$ cat src/rtl/lfsr_cnt_pkg.sv
// Shared helpers for LFSR-prescaled counters: Galois tap table, step function, parameter checks.
// Linear order for readout: SEED is position 0, position n is SEED stepped n times.
package lfsr_cnt_pkg;

    localparam int unsigned LFSR_W_MIN = 3;
    localparam int unsigned LFSR_W_MAX = 16;
    localparam int unsigned HI_W_MIN   = 1;
    localparam int unsigned HI_W_MAX   = 64;

    // Right-shift Galois masks giving a maximal-length sequence for each width.
    function automatic logic [15:0] lfsr_taps(input int unsigned width);
        logic [15:0] taps;
        case (width)
            3:       taps = 16'h0006;
            4:       taps = 16'h000C;
            5:       taps = 16'h0014;
            6:       taps = 16'h0030;
            7:       taps = 16'h0060;
            8:       taps = 16'h00B8;
            9:       taps = 16'h0110;
            10:      taps = 16'h0240;
            11:      taps = 16'h0500;
            12:      taps = 16'h0829;
            13:      taps = 16'h100D;
            14:      taps = 16'h2015;
            15:      taps = 16'h6000;
            16:      taps = 16'hD008;
            default: taps = 16'h0000;
        endcase
        return taps;
    endfunction

    function automatic logic [15:0] lfsr_next(input logic [15:0] q, input logic [15:0] taps);
        return (q >> 1) ^ (q[0] ? taps : 16'h0000);
    endfunction

    function automatic bit lfsr_params_ok(input int unsigned lfsr_w, input int unsigned hi_w,
                                          input logic [15:0] seed);
        return (lfsr_w >= LFSR_W_MIN) && (lfsr_w <= LFSR_W_MAX) &&
               (hi_w >= HI_W_MIN) && (hi_w <= HI_W_MAX) && (seed != 16'h0000);
    endfunction

endpackage

$ cat src/rtl/galois_lfsr_step.sv
// Combinational single step of a Galois LFSR; flags the step that returns to SEED.
module galois_lfsr_step
    import lfsr_cnt_pkg::*;
#(
    parameter int unsigned       LFSR_W = 6,
    parameter logic [LFSR_W-1:0] SEED   = '1
) (
    input  logic [LFSR_W-1:0] q,
    output logic [LFSR_W-1:0] nxt,
    output logic              wrap
);

    localparam logic [15:0] TAPS = lfsr_taps(LFSR_W);

    logic [15:0] nxt_full;

    always_comb begin
        nxt_full = lfsr_next(16'(q), TAPS);
        nxt      = nxt_full[LFSR_W-1:0];
        // Bits above LFSR_W are always zero, so comparing the full word is exact.
        wrap     = (nxt_full == 16'(SEED));
    end

endmodule

$ cat src/rtl/lfsr_prescaled_counter.sv
// Wide event counter: Galois LFSR prescaler feeding a binary high field, with compare match,
// modulo reload, sticky overflow and coherent snapshot capture.
module lfsr_prescaled_counter
    import lfsr_cnt_pkg::*;
#(
    parameter int unsigned       LFSR_W = 6,
    parameter int unsigned       HI_W   = 58,
    parameter logic [LFSR_W-1:0] SEED   = '1
) (
    input  logic                     clk,
    input  logic                     rst,
    input  logic                     en,
    input  logic                     clr,
    input  logic                     auto_rld,
    input  logic [LFSR_W+HI_W-1:0]   match_val,
    input  logic                     cap,
    output logic [LFSR_W-1:0]        lfsr_q,
    output logic [HI_W-1:0]          hi_q,
    output logic                     carry,
    output logic                     match,
    output logic                     ovf,
    output logic [LFSR_W+HI_W-1:0]   snap_q,
    output logic                     snap_vld
);

    if (!lfsr_params_ok(LFSR_W, HI_W, 16'(SEED))) begin : g_param_check
        $error("lfsr_prescaled_counter: illegal LFSR_W, HI_W or SEED");
    end

    logic [LFSR_W-1:0] lfsr_nxt;
    logic              step_wrap;
    logic              hit;
    logic [LFSR_W-1:0] lfsr_d;
    logic [HI_W-1:0]   hi_d;
    logic              carry_d;
    logic              match_d;
    logic              ovf_d;

    galois_lfsr_step #(
        .LFSR_W (LFSR_W),
        .SEED   (SEED)
    ) u_step (
        .q    (lfsr_q),
        .nxt  (lfsr_nxt),
        .wrap (step_wrap)
    );

    // A zero LFSR field is unreachable, so such a compare value is treated as disabled.
    assign hit = en && ({hi_q, lfsr_q} == match_val) && (match_val[LFSR_W-1:0] != '0);

    always_comb begin
        lfsr_d  = lfsr_q;
        hi_d    = hi_q;
        ovf_d   = ovf;
        carry_d = 1'b0;
        match_d = 1'b0;
        if (clr) begin
            lfsr_d = SEED;
            hi_d   = '0;
            ovf_d  = 1'b0;
        end else if (en) begin
            match_d = hit;
            carry_d = step_wrap;
            if (hit && auto_rld) begin
                // Reload wins over the wrap increment; carry still reports the wrap.
                lfsr_d = SEED;
                hi_d   = '0;
            end else begin
                lfsr_d = lfsr_nxt;
                if (step_wrap) begin
                    hi_d = hi_q + 1'b1;
                    if (&hi_q) begin
                        ovf_d = 1'b1;
                    end
                end
            end
        end
    end

    always_ff @(posedge clk or posedge rst) begin
        if (rst) begin
            lfsr_q   <= SEED;
            hi_q     <= '0;
            carry    <= 1'b0;
            match    <= 1'b0;
            ovf      <= 1'b0;
            snap_q   <= '0;
            snap_vld <= 1'b0;
        end else begin
            lfsr_q   <= lfsr_d;
            hi_q     <= hi_d;
            carry    <= carry_d;
            match    <= match_d;
            ovf      <= ovf_d;
            snap_vld <= cap;
            if (cap) begin
                snap_q <= {hi_q, lfsr_q};
            end
        end
    end

endmodule

$ cat config.mk
export PLATFORM = ihp-sg13g2
export DESIGN_NAME = lfsr_prescaled_counter
export DESIGN_NICKNAME = d
export VERILOG_FILES = /design/src/rtl/lfsr_cnt_pkg.sv /design/src/rtl/galois_lfsr_step.sv /design/src/rtl/lfsr_prescaled_counter.sv
export SDC_FILE = /design/constraint.sdc
export NUM_CORES = 1
export LEC_CHECK = 0
export BUFFER_PORTS_ARGS = -buffer_cell sg13g2_buf_4
export CORE_UTILIZATION = 40
export DETAILED_ROUTE_END_ITERATION = 10
export PLACE_DENSITY = 0.64
export SYNTH_ARGS = -nofsm -noshare
export SYNTH_HDL_FRONTEND = slang
export SYNTH_SLANG_ARGS = --single-unit
$ cat constraint.sdc
create_clock -name clk -period 4.8 [get_ports clk]
set_clock_uncertainty 0.2 [all_clocks]
set_input_delay 0.96 -clock clk [delete_from_list [all_inputs] [get_ports clk]]
set_output_delay 0.96 -clock clk [all_outputs]
set_load 0.005 [all_outputs]
==> implementation parameters, run 1 <==
Parameter                              Value

Logic synthesis
  Flip-flop and latch count after synthesis    about 130
  Cell taking the most area after synthesis    sg13g2_dfrbpq_1
  Most instantiated flip-flop cell in the synthesis netlist    sg13g2_dfrbpq_1
  Synth top area cells    sg13g2_dfrbpq_1 (54%), sg13g2_mux2_1 (9.6%), sg13g2_xnor2_1 (6.3%)
  Synthesized netlist cell count    630
  Most common cell in the netlist    sg13g2_dfrbpq_1
  Cell area after synthesis    between 0.01 and 0.015 mm^2
  Most numerous cell types in the synthesized netlist    sg13g2_dfrbpq_1 (132), sg13g2_nor2_1 (68), sg13g2_mux2_1 (64), sg13g2_xnor2_1 (52), sg13g2_xor2_1 (39)
  Total number of yosys warnings    1
  Synthesized area per cell    19.10 um^2
  Proportion of netlist area held by the largest area contributor    0.5373
  Unique cell type count in the Yosys netlist    31
  Number of nets in the synthesized netlist    700
  Proportion of synthesized chip area in sequential cells    0.5373

Drt
  Number of DRC violations after detailed routing    0
  Drt via density    roughly 6
  Detailed-routing iteration count for the pre-antenna-repair pass    5
  Average wire length per cell after detail routing    roughly 34 um
  Via total after detailed routing    5270
  Wirelength, routed    around 30000 um
  Starting DRT DRC Count    between 200 and 250
  Final antenna-violating net count    0

Global route
  Overflow left after global routing    0
  Pin count of the biggest net entering global routing    17
  Overall Global Routing Usage    0.09317
  Initial antenna violation count    0
  Global-route wire length before repair    around 44000 um
  Via count of the first global-routing pass    approximately 5700

Timing
  Final-report setup violation count    0
  Number of hold violations in the final report    0
  Final number of max-transition violations    0
  Final Critical Period    about 2900 ps
  Top achievable clock speed    roughly 350 MHz
  PnR worst setup slack    between 1500 and 2000 ps
  Relative slew margins    0.8291
  Setup repair after global routing missed its margin    false
  Final critical-path share of the clock period    0.5987
  Pins over their fanout limit    1
  Setup tns final    0 ps
  Slew at the pin with the worst max-slew slack    about 430 ps

Worst setup path
  Launch point of the critical path    match_val[32]
  Critical Path Fanout Max    8
  Data arrival time of the critical path    approximately 2900 ps
  Logic depth of the worst register-to-register path    11
  Start of the worst register-to-register path    hi_q[40]$_DFFE_PP0P_
  Endpoint class of the critical path    register
  Worst endpoint required time    4850 ps
  Critical Setup Path Class    in -> reg
  Setup crit start kind    primary input

Clock network
  Clock-pin slew on the worst setup and hold paths    ~20 ps
  Root buf cell    sg13g2_buf_8
  Post-CTS setup-driven buffer insertion count    0
  Maximum count of clock buffers along a single path    3
  Count of cells resized by post-cts repair    0
  Count of H-tree levels built during CTS    5
  Number of buffers created by CTS    49
  CTS Sinks    between 100 and 150
  Skew-Pair Late Insertion Delay    roughly 370 ps
  Clock tree from TritonCTS    built
  Cts hold-fix bufs    0

Floorplanning
  I/O pin total    slightly above 200
  Initial core utilization    0.4094
  Well Taps    0
  Die W    about 210 um
  Area enclosed by the die boundary    0.04345 mm^2
  Height of the die    208.5 um
  Core ar.    0.02939 mm^2
  Floorplan row count    45

Place
  Worst slack after detailed placement    around 1600 ps
  Placed standard-cell area    0.01484 mm^2
  Detailed placement HPWL    24550 um
  PortBufs    201
  GPL Wtd Cong    0.5347

Power
  Total power density per cell area    ~180 mW/mm^2
  Total power after layout    approximately 3.0 mW
  Reported leakage power    between 900 and 1000 nW
  Max rail drop VDD    0.003316 V

Finish
  Fraction of final layout cells sized beyond drive strength 1    0.2888
  Area used by multi-input combinational logic    0.004970 mm^2
  Count of nets after finishing    around 950
  Sequential cell area    between 0.006 and 0.007 mm^2
  Number of fill cells in the layout    1565
  Fin area    0.01637 mm^2
  Area Growth Syn to Fin    35.99%
  N_diodes    0

Run status
  Violated checks    fanout limit
  Run status    finished with violations

Hold path
  Class of the tightest hold or removal check    reg -> reg
  Startpoint of the tightest hold check path    ovf$_DFFE_PP0P_
  Number of cells on the worst hold path    2

Run
  Max-cap violation count    0
per-layer routing:
metal   wire (um)  GRT usage  up-vias  part of all wire
Metal1          -          -     2723                 -
Metal2      15940     0.2301     2449              0.53
Metal3      13560     0.1496       94              0.45
Metal4        634  0.0009198        4             0.021
Metal5         23          0        -           0.00076
cell usage in the layout (no fill, tap or decap), types with 14 or more instances in the layout:
cell type	n
sg13g2_buf_1	43
sg13g2_buf_16	16
sg13g2_buf_4	201
sg13g2_buf_8	33
sg13g2_dfrbpq_1	132
sg13g2_inv_1	36
sg13g2_mux2_1	64
sg13g2_nand2_1	26
sg13g2_nand2b_1	36
sg13g2_nand3_1	26
sg13g2_nand4_1	20
sg13g2_nor2_1	68
sg13g2_nor4_1	14
sg13g2_xnor2_1	52
sg13g2_xor2_1	39
kinds of logic after synthesis:
| group | synth area share |
|---|---|
| buf+inv | 0.04975 |
| flops | 0.5373 |
| xor+xnor | 0.1098 |
| mux | 0.09649 |
| compound gates | 0.01461 |
| simple gates | 0.1921 |
worst max-delay path, stage by stage:
cell,delay (ps)
sg13g2_buf_4,70
sg13g2_xnor2_1,80
sg13g2_nand4_1,230
sg13g2_nor4_1,200
sg13g2_nand4_1,170
sg13g2_or4_1,350
sg13g2_nand2b_1,100
sg13g2_buf_1,160
sg13g2_buf_1,190
sg13g2_buf_1,180
sg13g2_buf_1,180
sg13g2_nor2_1,70
cell type report:
type / instances / area share
inverters: 32 / 0.01064
multi-input cells: 422 / 0.3037
clock inverters: 4 / 0.001330
repair buffers: 244 / 0.1973
clock buffers: 49 / 0.09191
flip-flops and latches: 132 / 0.3951
path summary, 6_finish.rpt:
| path | endpoint | slack [ps] |
|---|---|---|
| setup / recovery | hi_q[34]$_DFFE_PP0P_ | 1930 |
| hold / removal | ovf$_DFFE_PP0P_ | 110 |
| setup reg to reg | hi_q[34]$_DFFE_PP0P_ | 2250 |
| hold reg to reg | ovf$_DFFE_PP0P_ | 110 |
| max in group asynchronous | snap_q[34]$_DFFE_PP0P_ | 2600 |
| min in group asynchronous | snap_q[13]$_DFFE_PP0P_ | 740 |
per-stage QoR:
| step | instances | hold slack [ps] | util |
|---|---|---|---|
| 6_report | 883 | 114.7 | 0.5568 |
| 5_1_grt | 883 | 123.9 | 0.5568 |
| 4_1_cts | 883 | 111.6 | 0.5568 |
| 3_5_place_dp | 830 | 103.0 | 0.5049 |
| 3_3_place_gp | 830 | 94.34 | 0.5049 |
| 2_1_floorplan | 630 | 77.64 | - |
sequential cells by signal (all words and copies together), names as in the netlist:
signal    cells
carry         1
hi_q         58
lfsr_q        6
match         1
ovf           1
snap_q       64
snap_vld      1
power by group:
part           total, mW  internal, mW  switching, mW
Clock               1.40         0.989          0.408
Sequential          1.49          1.49        0.00206
Combinational      0.108        0.0586         0.0491
Total               2.99          2.53          0.459
No activity file was read; power rests on OpenSTA's default activity.
==> inputs of run 2 (changes only) <==
--- a/config.mk
+++ b/config.mk
@@ -5,6 +5,7 @@
 export SDC_FILE = /design/constraint.sdc
 export NUM_CORES = 1
 export LEC_CHECK = 0
+export ABC_AREA = 1
 export BUFFER_PORTS_ARGS = -buffer_cell sg13g2_buf_4
 export CORE_UTILIZATION = 40
 export DETAILED_ROUTE_END_ITERATION = 10
==> constraint.sdc (replaced) <==
create_clock -name clk -period 2.8 [get_ports clk]
set_clock_uncertainty 0.2 [all_clocks]
set_input_delay 0.56 -clock clk [delete_from_list [all_inputs] [get_ports clk]]
set_output_delay 0.56 -clock clk [all_outputs]
set_load 0.005 [all_outputs]
==> run 2 against run 1 <==
The run still ends with fanout limit unresolved. Sequential share of layout area fell by 2.1 points. Total power rose by 78%. Die area rose by 3.9%. Critical endpoint is now hi_q[28]$_DFFE_PP0P_. Utilization rose by 0.38 points. Clock power rose by 71%. Worst hold slack got worse by 19 ps. Clock-buffer cell count did not move. Via count rose by 31%. Flip-flop and latch count did not move. Routed wire length rose by 19%.
==> implementation parameters, run 2 <==
Parameter                              Value

Floorplanning
  Area enclosed by the die boundary    between 0.04 and 0.05 mm^2
  Floorplan row count    46
  Well Taps    0
  Initial core utilization    0.4089
  I/O pin total    just over 200
  Height of the die    between 200 and 250 um
  Die W    ~210 um
  Core ar.    0.03080 mm^2

Drt
  Number of DRC violations after detailed routing    0
  Final antenna-violating net count    0
  Starting DRT DRC Count    between 400 and 500
  Via total after detailed routing    6892
  Drt via density    around 5.9
  Wirelength, routed    roughly 36000 um
  Detailed-routing iteration count for the pre-antenna-repair pass    4
  Average wire length per cell after detail routing    roughly 31 um

Clock network
  Count of H-tree levels built during CTS    5
  Skew-Pair Late Insertion Delay    between 300 and 400 ps
  Post-CTS setup-driven buffer insertion count    0
  Root buf cell    sg13g2_buf_8
  Cts hold-fix bufs    0
  Clock tree from TritonCTS    built
  Clock-pin slew on the worst setup and hold paths    approximately 20 ps
  CTS Sinks    roughly 130
  Maximum count of clock buffers along a single path    3
  Count of cells resized by post-cts repair    0
  Number of buffers created by CTS    between 40 and 50

Run status
  Run status    finished with violations
  Violated checks    fanout limit

Worst setup path
  Logic depth of the worst register-to-register path    13
  Crit path cell chain    buf_4 -> xor2_1 -> nand2_1 -> nor3_1 -> nand2_1 -> nor2_1 -> nor2b_1 -> nand3_1 -> nand2_1 -> buf_2 -> buf_1 -> buf_1 -> nand4_1 -> o21ai_1
  Slowest cell delay on critical path    270 ps
  Critical Setup Path Class    in -> reg
  Start of the worst register-to-register path    hi_q[11]$_DFFE_PP0P_
  Worst endpoint required time    2840 ps
  CP most frequent cell    sg13g2_nand2_1
  Setup crit start kind    primary input
  Reg-to-reg critical path endpoint    hi_q[28]$_DFFE_PP0P_
  CP delay by family, top    simple AND/OR/NAND/NOR gates
  Critical Path Fanout Max    8
  Launch point of the critical path    match_val[5]
  Data arrival time of the critical path    roughly 2500 ps
  Flop-to-flop setup slack    approximately 380 ps
  Last element of the critical path    hi_q[28]$_DFFE_PP0P_
  Number of stages on the worst setup path    14
  Endpoint class of the critical path    register
  Library cell contributing the largest single delay on the critical path    sg13g2_nor3_1
  Number of buffers and inverters on the critical path    4

Timing
  Final critical-path share of the clock period    0.8776
  Final Critical Period    between 2000 and 2500 ps
  Setup repair after global routing missed its margin    false
  PnR worst setup slack    about 340 ps
  Final number of max-transition violations    0
  Pins over their fanout limit    1
  Number of hold violations in the final report    0
  Setup tns final    0 ps
  Hold slack    96.16 ps
  Slew at the pin with the worst max-slew slack    333.6 ps
  Relative slew margins    0.8670
  Top achievable clock speed    roughly 400 MHz
  Final-report setup violation count    0

Finish
  Most frequent cells in the layout    sg13g2_buf_4 (202), sg13g2_nor2_1 (169), sg13g2_dfrbpq_1 (132)
  Most common cell after layout, fill and taps aside    sg13g2_buf_4
  Count of nets after finishing    between 1000 and 1500
  Largest register FFs    64
  Layout Cells excl Fill    ~1200
  Biggest registers after layout    snap_q (64), hi_q (58), lfsr_q (6)
  N_diodes    0
  Area Growth Syn to Fin    37.08%
  Fraction of final layout cells sized beyond drive strength 1    0.2369
  Post-layout util    0.5606
  Largest register by flop count    snap_q
  Fin area    around 0.017 mm^2

Logic synthesis
  Flip-flop and latch count after synthesis    132
  Synthesized netlist cell count    approximately 870
  Most instantiated flip-flop cell in the synthesis netlist    sg13g2_dfrbpq_1
  Number of nets in the synthesized netlist    ~940
  Most common cell in the netlist    sg13g2_nor2_1
  Synth top area cells    sg13g2_dfrbpq_1 (51%), sg13g2_nor2_1 (9.7%), sg13g2_a21oi_1 (6.6%)
  Most numerous cell types in the synthesized netlist    sg13g2_nor2_1 (169), sg13g2_dfrbpq_1 (132), sg13g2_nand2_1 (111), sg13g2_inv_1 (99), sg13g2_a21oi_1 (91)
  Unique cell type count in the Yosys netlist    27
  Proportion of synthesized chip area in sequential cells    0.5135
  Cell taking the most area after synthesis    sg13g2_dfrbpq_1
  Cell area after synthesis    approximately 0.013 mm^2
  Total number of yosys warnings    1
  Proportion of netlist area held by the largest area contributor    0.5135
  Synthesized area per cell    between 10 and 15 um^2

Place
  Detailed placement HPWL    roughly 30000 um
  Placed standard-cell area    0.01574 mm^2
  PortBufs    201
  Worst slack after detailed placement    15.65 ps
  GPL Wtd Cong    0.5410
  Cell total after placement    roughly 1100

Power
  Total power density per cell area    308.5 mW/mm^2
  Internal cell power    between 4 and 5 mW
  Reported leakage power    961.3 nW
  Power spent charging and discharging nets    between 0.8 and 0.9 mW
  Switching power share of the total    0.1635
  Share of power burned in registers    0.494
  Part of the total power dissipated in the clock network    0.449
  Total power after layout    about 5.3 mW
  Relative contribution of combinational cells to total power    0.057
  Max rail drop VDD    around 0.006 V

Global route
  Overflow left after global routing    0
  Global-route wire length before repair    around 52000 um
  Pin count of the biggest net entering global routing    17
  Overall Global Routing Usage    0.1053
  Via count of the first global-routing pass    slightly below 7000
  Initial antenna violation count    0

Run
  Max-cap violation count    0

Hold path
  Class of the tightest hold or removal check    reg -> reg
## run 2: cell types whose count changed in the layout (fill, tap and decap cells not counted), sizes merged, moves of 29 or more
cell | previous run | this run
xnor2 | 52 | 16
o21ai | 1 | 50
nand2b | 36 | 7
nor3 | 12 | 49
nand2 | 26 | 114
mux2 | 64 | 5
a21oi | 8 | 91
inv | 36 | 106
xor2 | 39 | 5
nor2 | 69 | 172
## run 2: metal layers
layer | vias up | part of all wire | wire (um) | GRT usage
Metal5 | - | 0.00056 | 20 | 0
Metal4 | 2 | 0.040 | 1438 | 0.005285
Metal3 | 177 | 0.47 | 16760 | 0.1749
Metal2 | 3179 | 0.49 | 17790 | 0.2488
Metal1 | 3534 | - | - | -
## run 2: cell type report
cell class,instances,area (um^2)
clock buffers,49,1504
clock inverters,4,21.77
fillers,1750,13530
inverters,102,562.5
multi-input cells,606,5284
flip-flops and latches,132,6467
repair buffers,268,3426
## run 2: worst min-delay path by stage
| stage | start | to | slack, ps | cells past startpoint |
|---|---|---|---|---|
| floorplan | lfsr_q[5]$_DFFE_PP1P_ | snap_q[5]$_DFFE_PP0P_ | 70 | 1 |
| global placement | lfsr_q[5]$_DFFE_PP1P_ | snap_q[5]$_DFFE_PP0P_ | 80 | 1 |
| detailed placement | snap_q[27]$_DFFE_PP0P_ | snap_q[27]$_DFFE_PP0P_ | 90 | 2 |
| CTS | snap_q[51]$_DFFE_PP0P_ | snap_q[51]$_DFFE_PP0P_ | 100 | 2 |
| global route | cap | snap_vld$_DFF_PP0_ | 90 | 1 |
| finish | lfsr_q[5]$_DFFE_PP1P_ | snap_q[5]$_DFFE_PP0P_ | 100 | 1 |
## run 2: cells by family (layout without fill, tap and decap cells)
| logic type | after synthesis | in the layout | share of synthesized area |
|---|---|---|---|
| DFF | 132 | 132 | 0.5135 |
| and+or+nand+nor | 429 | 429 | 0.2779 |
| buffers and inverters | 133 | 423 | 0.06700 |
| xor gates and xnor gates | 21 | 21 | 0.02420 |
| muxes | 5 | 5 | 0.007204 |
| AOI/OAI and AO/OA | 151 | 151 | 0.1102 |
## run 2: power groups by stage
stage               Clock [mW]  Sequential (mW)  Combinational, mW
global placement             0             2.65              0.301
finish                    2.39             2.63              0.302
floorplan                    0             2.65              0.112
detailed placement           0             2.65              0.304
global route              2.51             2.64              0.332
CTS                       2.41             2.63              0.306
==> inputs of run 3 (changes only) <==
--- a/config.mk
+++ b/config.mk
@@ -7,9 +7,9 @@
 export LEC_CHECK = 0
 export ABC_AREA = 1
 export BUFFER_PORTS_ARGS = -buffer_cell sg13g2_buf_4
-export CORE_UTILIZATION = 40
+export CORE_UTILIZATION = 54
 export DETAILED_ROUTE_END_ITERATION = 10
-export PLACE_DENSITY = 0.64
+export PLACE_DENSITY = 0.82
 export SYNTH_ARGS = -nofsm -noshare
 export SYNTH_HDL_FRONTEND = slang
 export SYNTH_SLANG_ARGS = --single-unit
==> run 3 against run 2 <==
The flow still finishes with violations (fanout limit). Flip-flop and latch count is the same. Fmax increased by 2.2%. Worst setup slack gained 53 ps. Sequential share of layout area hardly changed. Via count grew 3.7%. Register-to-register slack better by 30 ps. Clock-buffer cell count is the same. Final cell count is the same. First-iteration DRC count rose by 30%. Utilization grew 19 points. Critical path type unchanged. Highest routed layer unchanged.
==> implementation parameters, run 3 (synthesis results as in run 2) <==
Parameter                              Value

Run status
  Run status    finished with violations
  Violated checks    fanout limit

Timing
  Hold slack    about 95 ps
  Final Critical Period    about 2400 ps
  Top achievable clock speed    around 420 MHz
  Setup repair after global routing missed its margin    false
  Slew at the pin with the worst max-slew slack    between 300 and 400 ps
  PnR worst setup slack    between 300 and 400 ps
  Final-report setup violation count    0
  Final critical-path share of the clock period    0.8588
  Pins over their fanout limit    1
  Setup tns final    0 ps
  Final number of max-transition violations    0
  Relative slew margins    0.8585
  Number of hold violations in the final report    0

Global route
  Overall Global Routing Usage    0.1307
  Overflow left after global routing    0
  Initial antenna violation count    0
  Pin count of the biggest net entering global routing    17
  Global-route wire length before repair    ~52000 um
  Via count of the first global-routing pass    around 7000

Finish
  Count of nets after finishing    approximately 1200
  Fraction of final layout cells sized beyond drive strength 1    0.2326
  Largest register by flop count    snap_q
  Most common cell after layout, fill and taps aside    sg13g2_buf_4
  Fin area    0.01725 mm^2
  Area Growth Syn to Fin    36.97%
  Most frequent cells in the layout    sg13g2_buf_4 (201), sg13g2_nor2_1 (169), sg13g2_dfrbpq_1 (132)
  Number of fill cells in the layout    ~1000
  Post-layout util    0.7498
  Biggest registers after layout    snap_q (64), hi_q (58), lfsr_q (6)
  N_diodes    0
  Largest register FFs    64

Place
  PortBufs    approximately 200
  Detailed placement HPWL    around 28000 um
  Placed standard-cell area    between 0.015 and 0.02 mm^2
  Worst slack after detailed placement    around 67 ps
  GPL Wtd Cong    between 0.5 and 0.6

Clock network
  Skew-Pair Late Insertion Delay    ~370 ps
  Root buf cell    sg13g2_buf_8
  Clock tree from TritonCTS    built
  Post-CTS setup-driven buffer insertion count    0
  CTS Sinks    approximately 130
  Number of buffers created by CTS    49
  Maximum count of clock buffers along a single path    3
  Count of cells resized by post-cts repair    0
  Count of H-tree levels built during CTS    5
  Cts hold-fix bufs    0
  Clock-pin slew on the worst setup and hold paths    roughly 20 ps

Worst setup path
  Logic depth of the worst register-to-register path    13
  Worst endpoint required time    about 2800 ps
  Endpoint class of the critical path    register
  Start of the worst register-to-register path    hi_q[11]$_DFFE_PP0P_
  Setup crit start kind    primary input
  Critical Path Fanout Max    8
  Reg-to-reg critical path endpoint    hi_q[23]$_DFFE_PP0P_
  Critical Setup Path Class    in -> reg
  Data arrival time of the critical path    between 2000 and 2500 ps
  Flop-to-flop setup slack    between 400 and 500 ps

Drt
  Final antenna-violating net count    0
  Number of DRC violations after detailed routing    0
  Detailed-routing iteration count for the pre-antenna-repair pass    7
  Average wire length per cell after detail routing    roughly 30 um
  Wirelength, routed    about 35000 um
  Drt via density    around 6.2
  Via total after detailed routing    just over 7000
  Starting DRT DRC Count    about 540

Floorplanning
  Die W    around 190 um
  Well Taps    0
  Floorplan row count    40
  Height of the die    around 190 um
  Initial core utilization    0.5474
  I/O pin total    202
  Core ar.    about 0.023 mm^2
  Area enclosed by the die boundary    0.03524 mm^2

Power
  Reported leakage power    497.1 nW
  Total power density per cell area    just over 300 mW/mm^2
  Max rail drop VDD    0.006761 V

Hold path
  Class of the tightest hold or removal check    reg -> reg
  Number of cells on the worst hold path    2
  Hold Crit Endpoint    snap_q[55]$_DFFE_PP0P_
  Startpoint of the tightest hold check path    snap_q[55]$_DFFE_PP0P_

Run
  Max-cap violation count    0
==> run 3: cell types whose count changed in the layout (fill, tap and decap cells not counted) <==
cell / before / now
sg13g2_buf_1: 58 / 63
sg13g2_buf_2: 8 / 4
sg13g2_buf_4: 202 / 201
==> run 3: worst max-delay path, cell delays in order <==
cell,delay (ps)
sg13g2_buf_4,80
sg13g2_xor2_1,110
sg13g2_nand2_1,160
sg13g2_nor3_1,210
sg13g2_nand2_1,110
sg13g2_nor2_1,80
sg13g2_nor2b_1,120
sg13g2_nand3_1,150
sg13g2_nand2_1,200
sg13g2_inv_1,190
sg13g2_buf_1,210
sg13g2_buf_1,140
sg13g2_nand4_1,60
sg13g2_o21ai_1,70
==> run 3: stage by stage <==
stage | std cells | total power [mW]
global placement | 1108 | 2.941
CTS | 1161 | 5.337
global route | 1161 | 5.457
floorplan | 871 | 2.760
detailed placement | 1108 | 2.948
finish | 1161 | 5.329
==> run 3: final cells by class <==
cell class / count / area, um^2 / share of cell area
clock inverter: 4 / 21.77 / 0.001262
sequential: 132 / 6467 / 0.3749
inverter: 102 / 562.5 / 0.03261
clock buffer: 49 / 1504 / 0.08720
timing repair buffer: 268 / 3411 / 0.1977
multi-input combinational: 606 / 5284 / 0.3063
==> run 3: how the worst max path moves through the flow <==
stage | end | depth (start not counted) | start | slack [ps]
2_1_floorplan | carry$_DFF_PP0_ | 1 | rst | 680
3_3_place_gp | hi_q[23]$_DFFE_PP0P_ | 14 | match_val[5] | 170
3_5_place_dp | hi_q[18]$_DFFE_PP0P_ | 14 | match_val[5] | 70
4_1_cts | hi_q[18]$_DFFE_PP0P_ | 14 | match_val[5] | 440
5_1_grt | hi_q[18]$_DFFE_PP0P_ | 13 | hi_q[11]$_DFFE_PP0P_ | 170
6_report | hi_q[23]$_DFFE_PP0P_ | 14 | match_val[5] | 400
==> run 3: routing by layer <==
layer / up-vias / wire length (um) / share of wire / track usage
Metal1: 3543 / - / - / -
Metal2: 3302 / 17290 / 0.50 / 0.3282
Metal3: 295 / 15250 / 0.44 / 0.2004
Metal4: 4 / 2219 / 0.064 / 0.009960
Metal5: - / 47 / 0.0014 / 0
==> run 3: report_power, final <==
group / switching, mW / internal [mW]
logic: 0.145 / 0.154
registers: 0.0272 / 2.60
clock network: 0.703 / 1.70
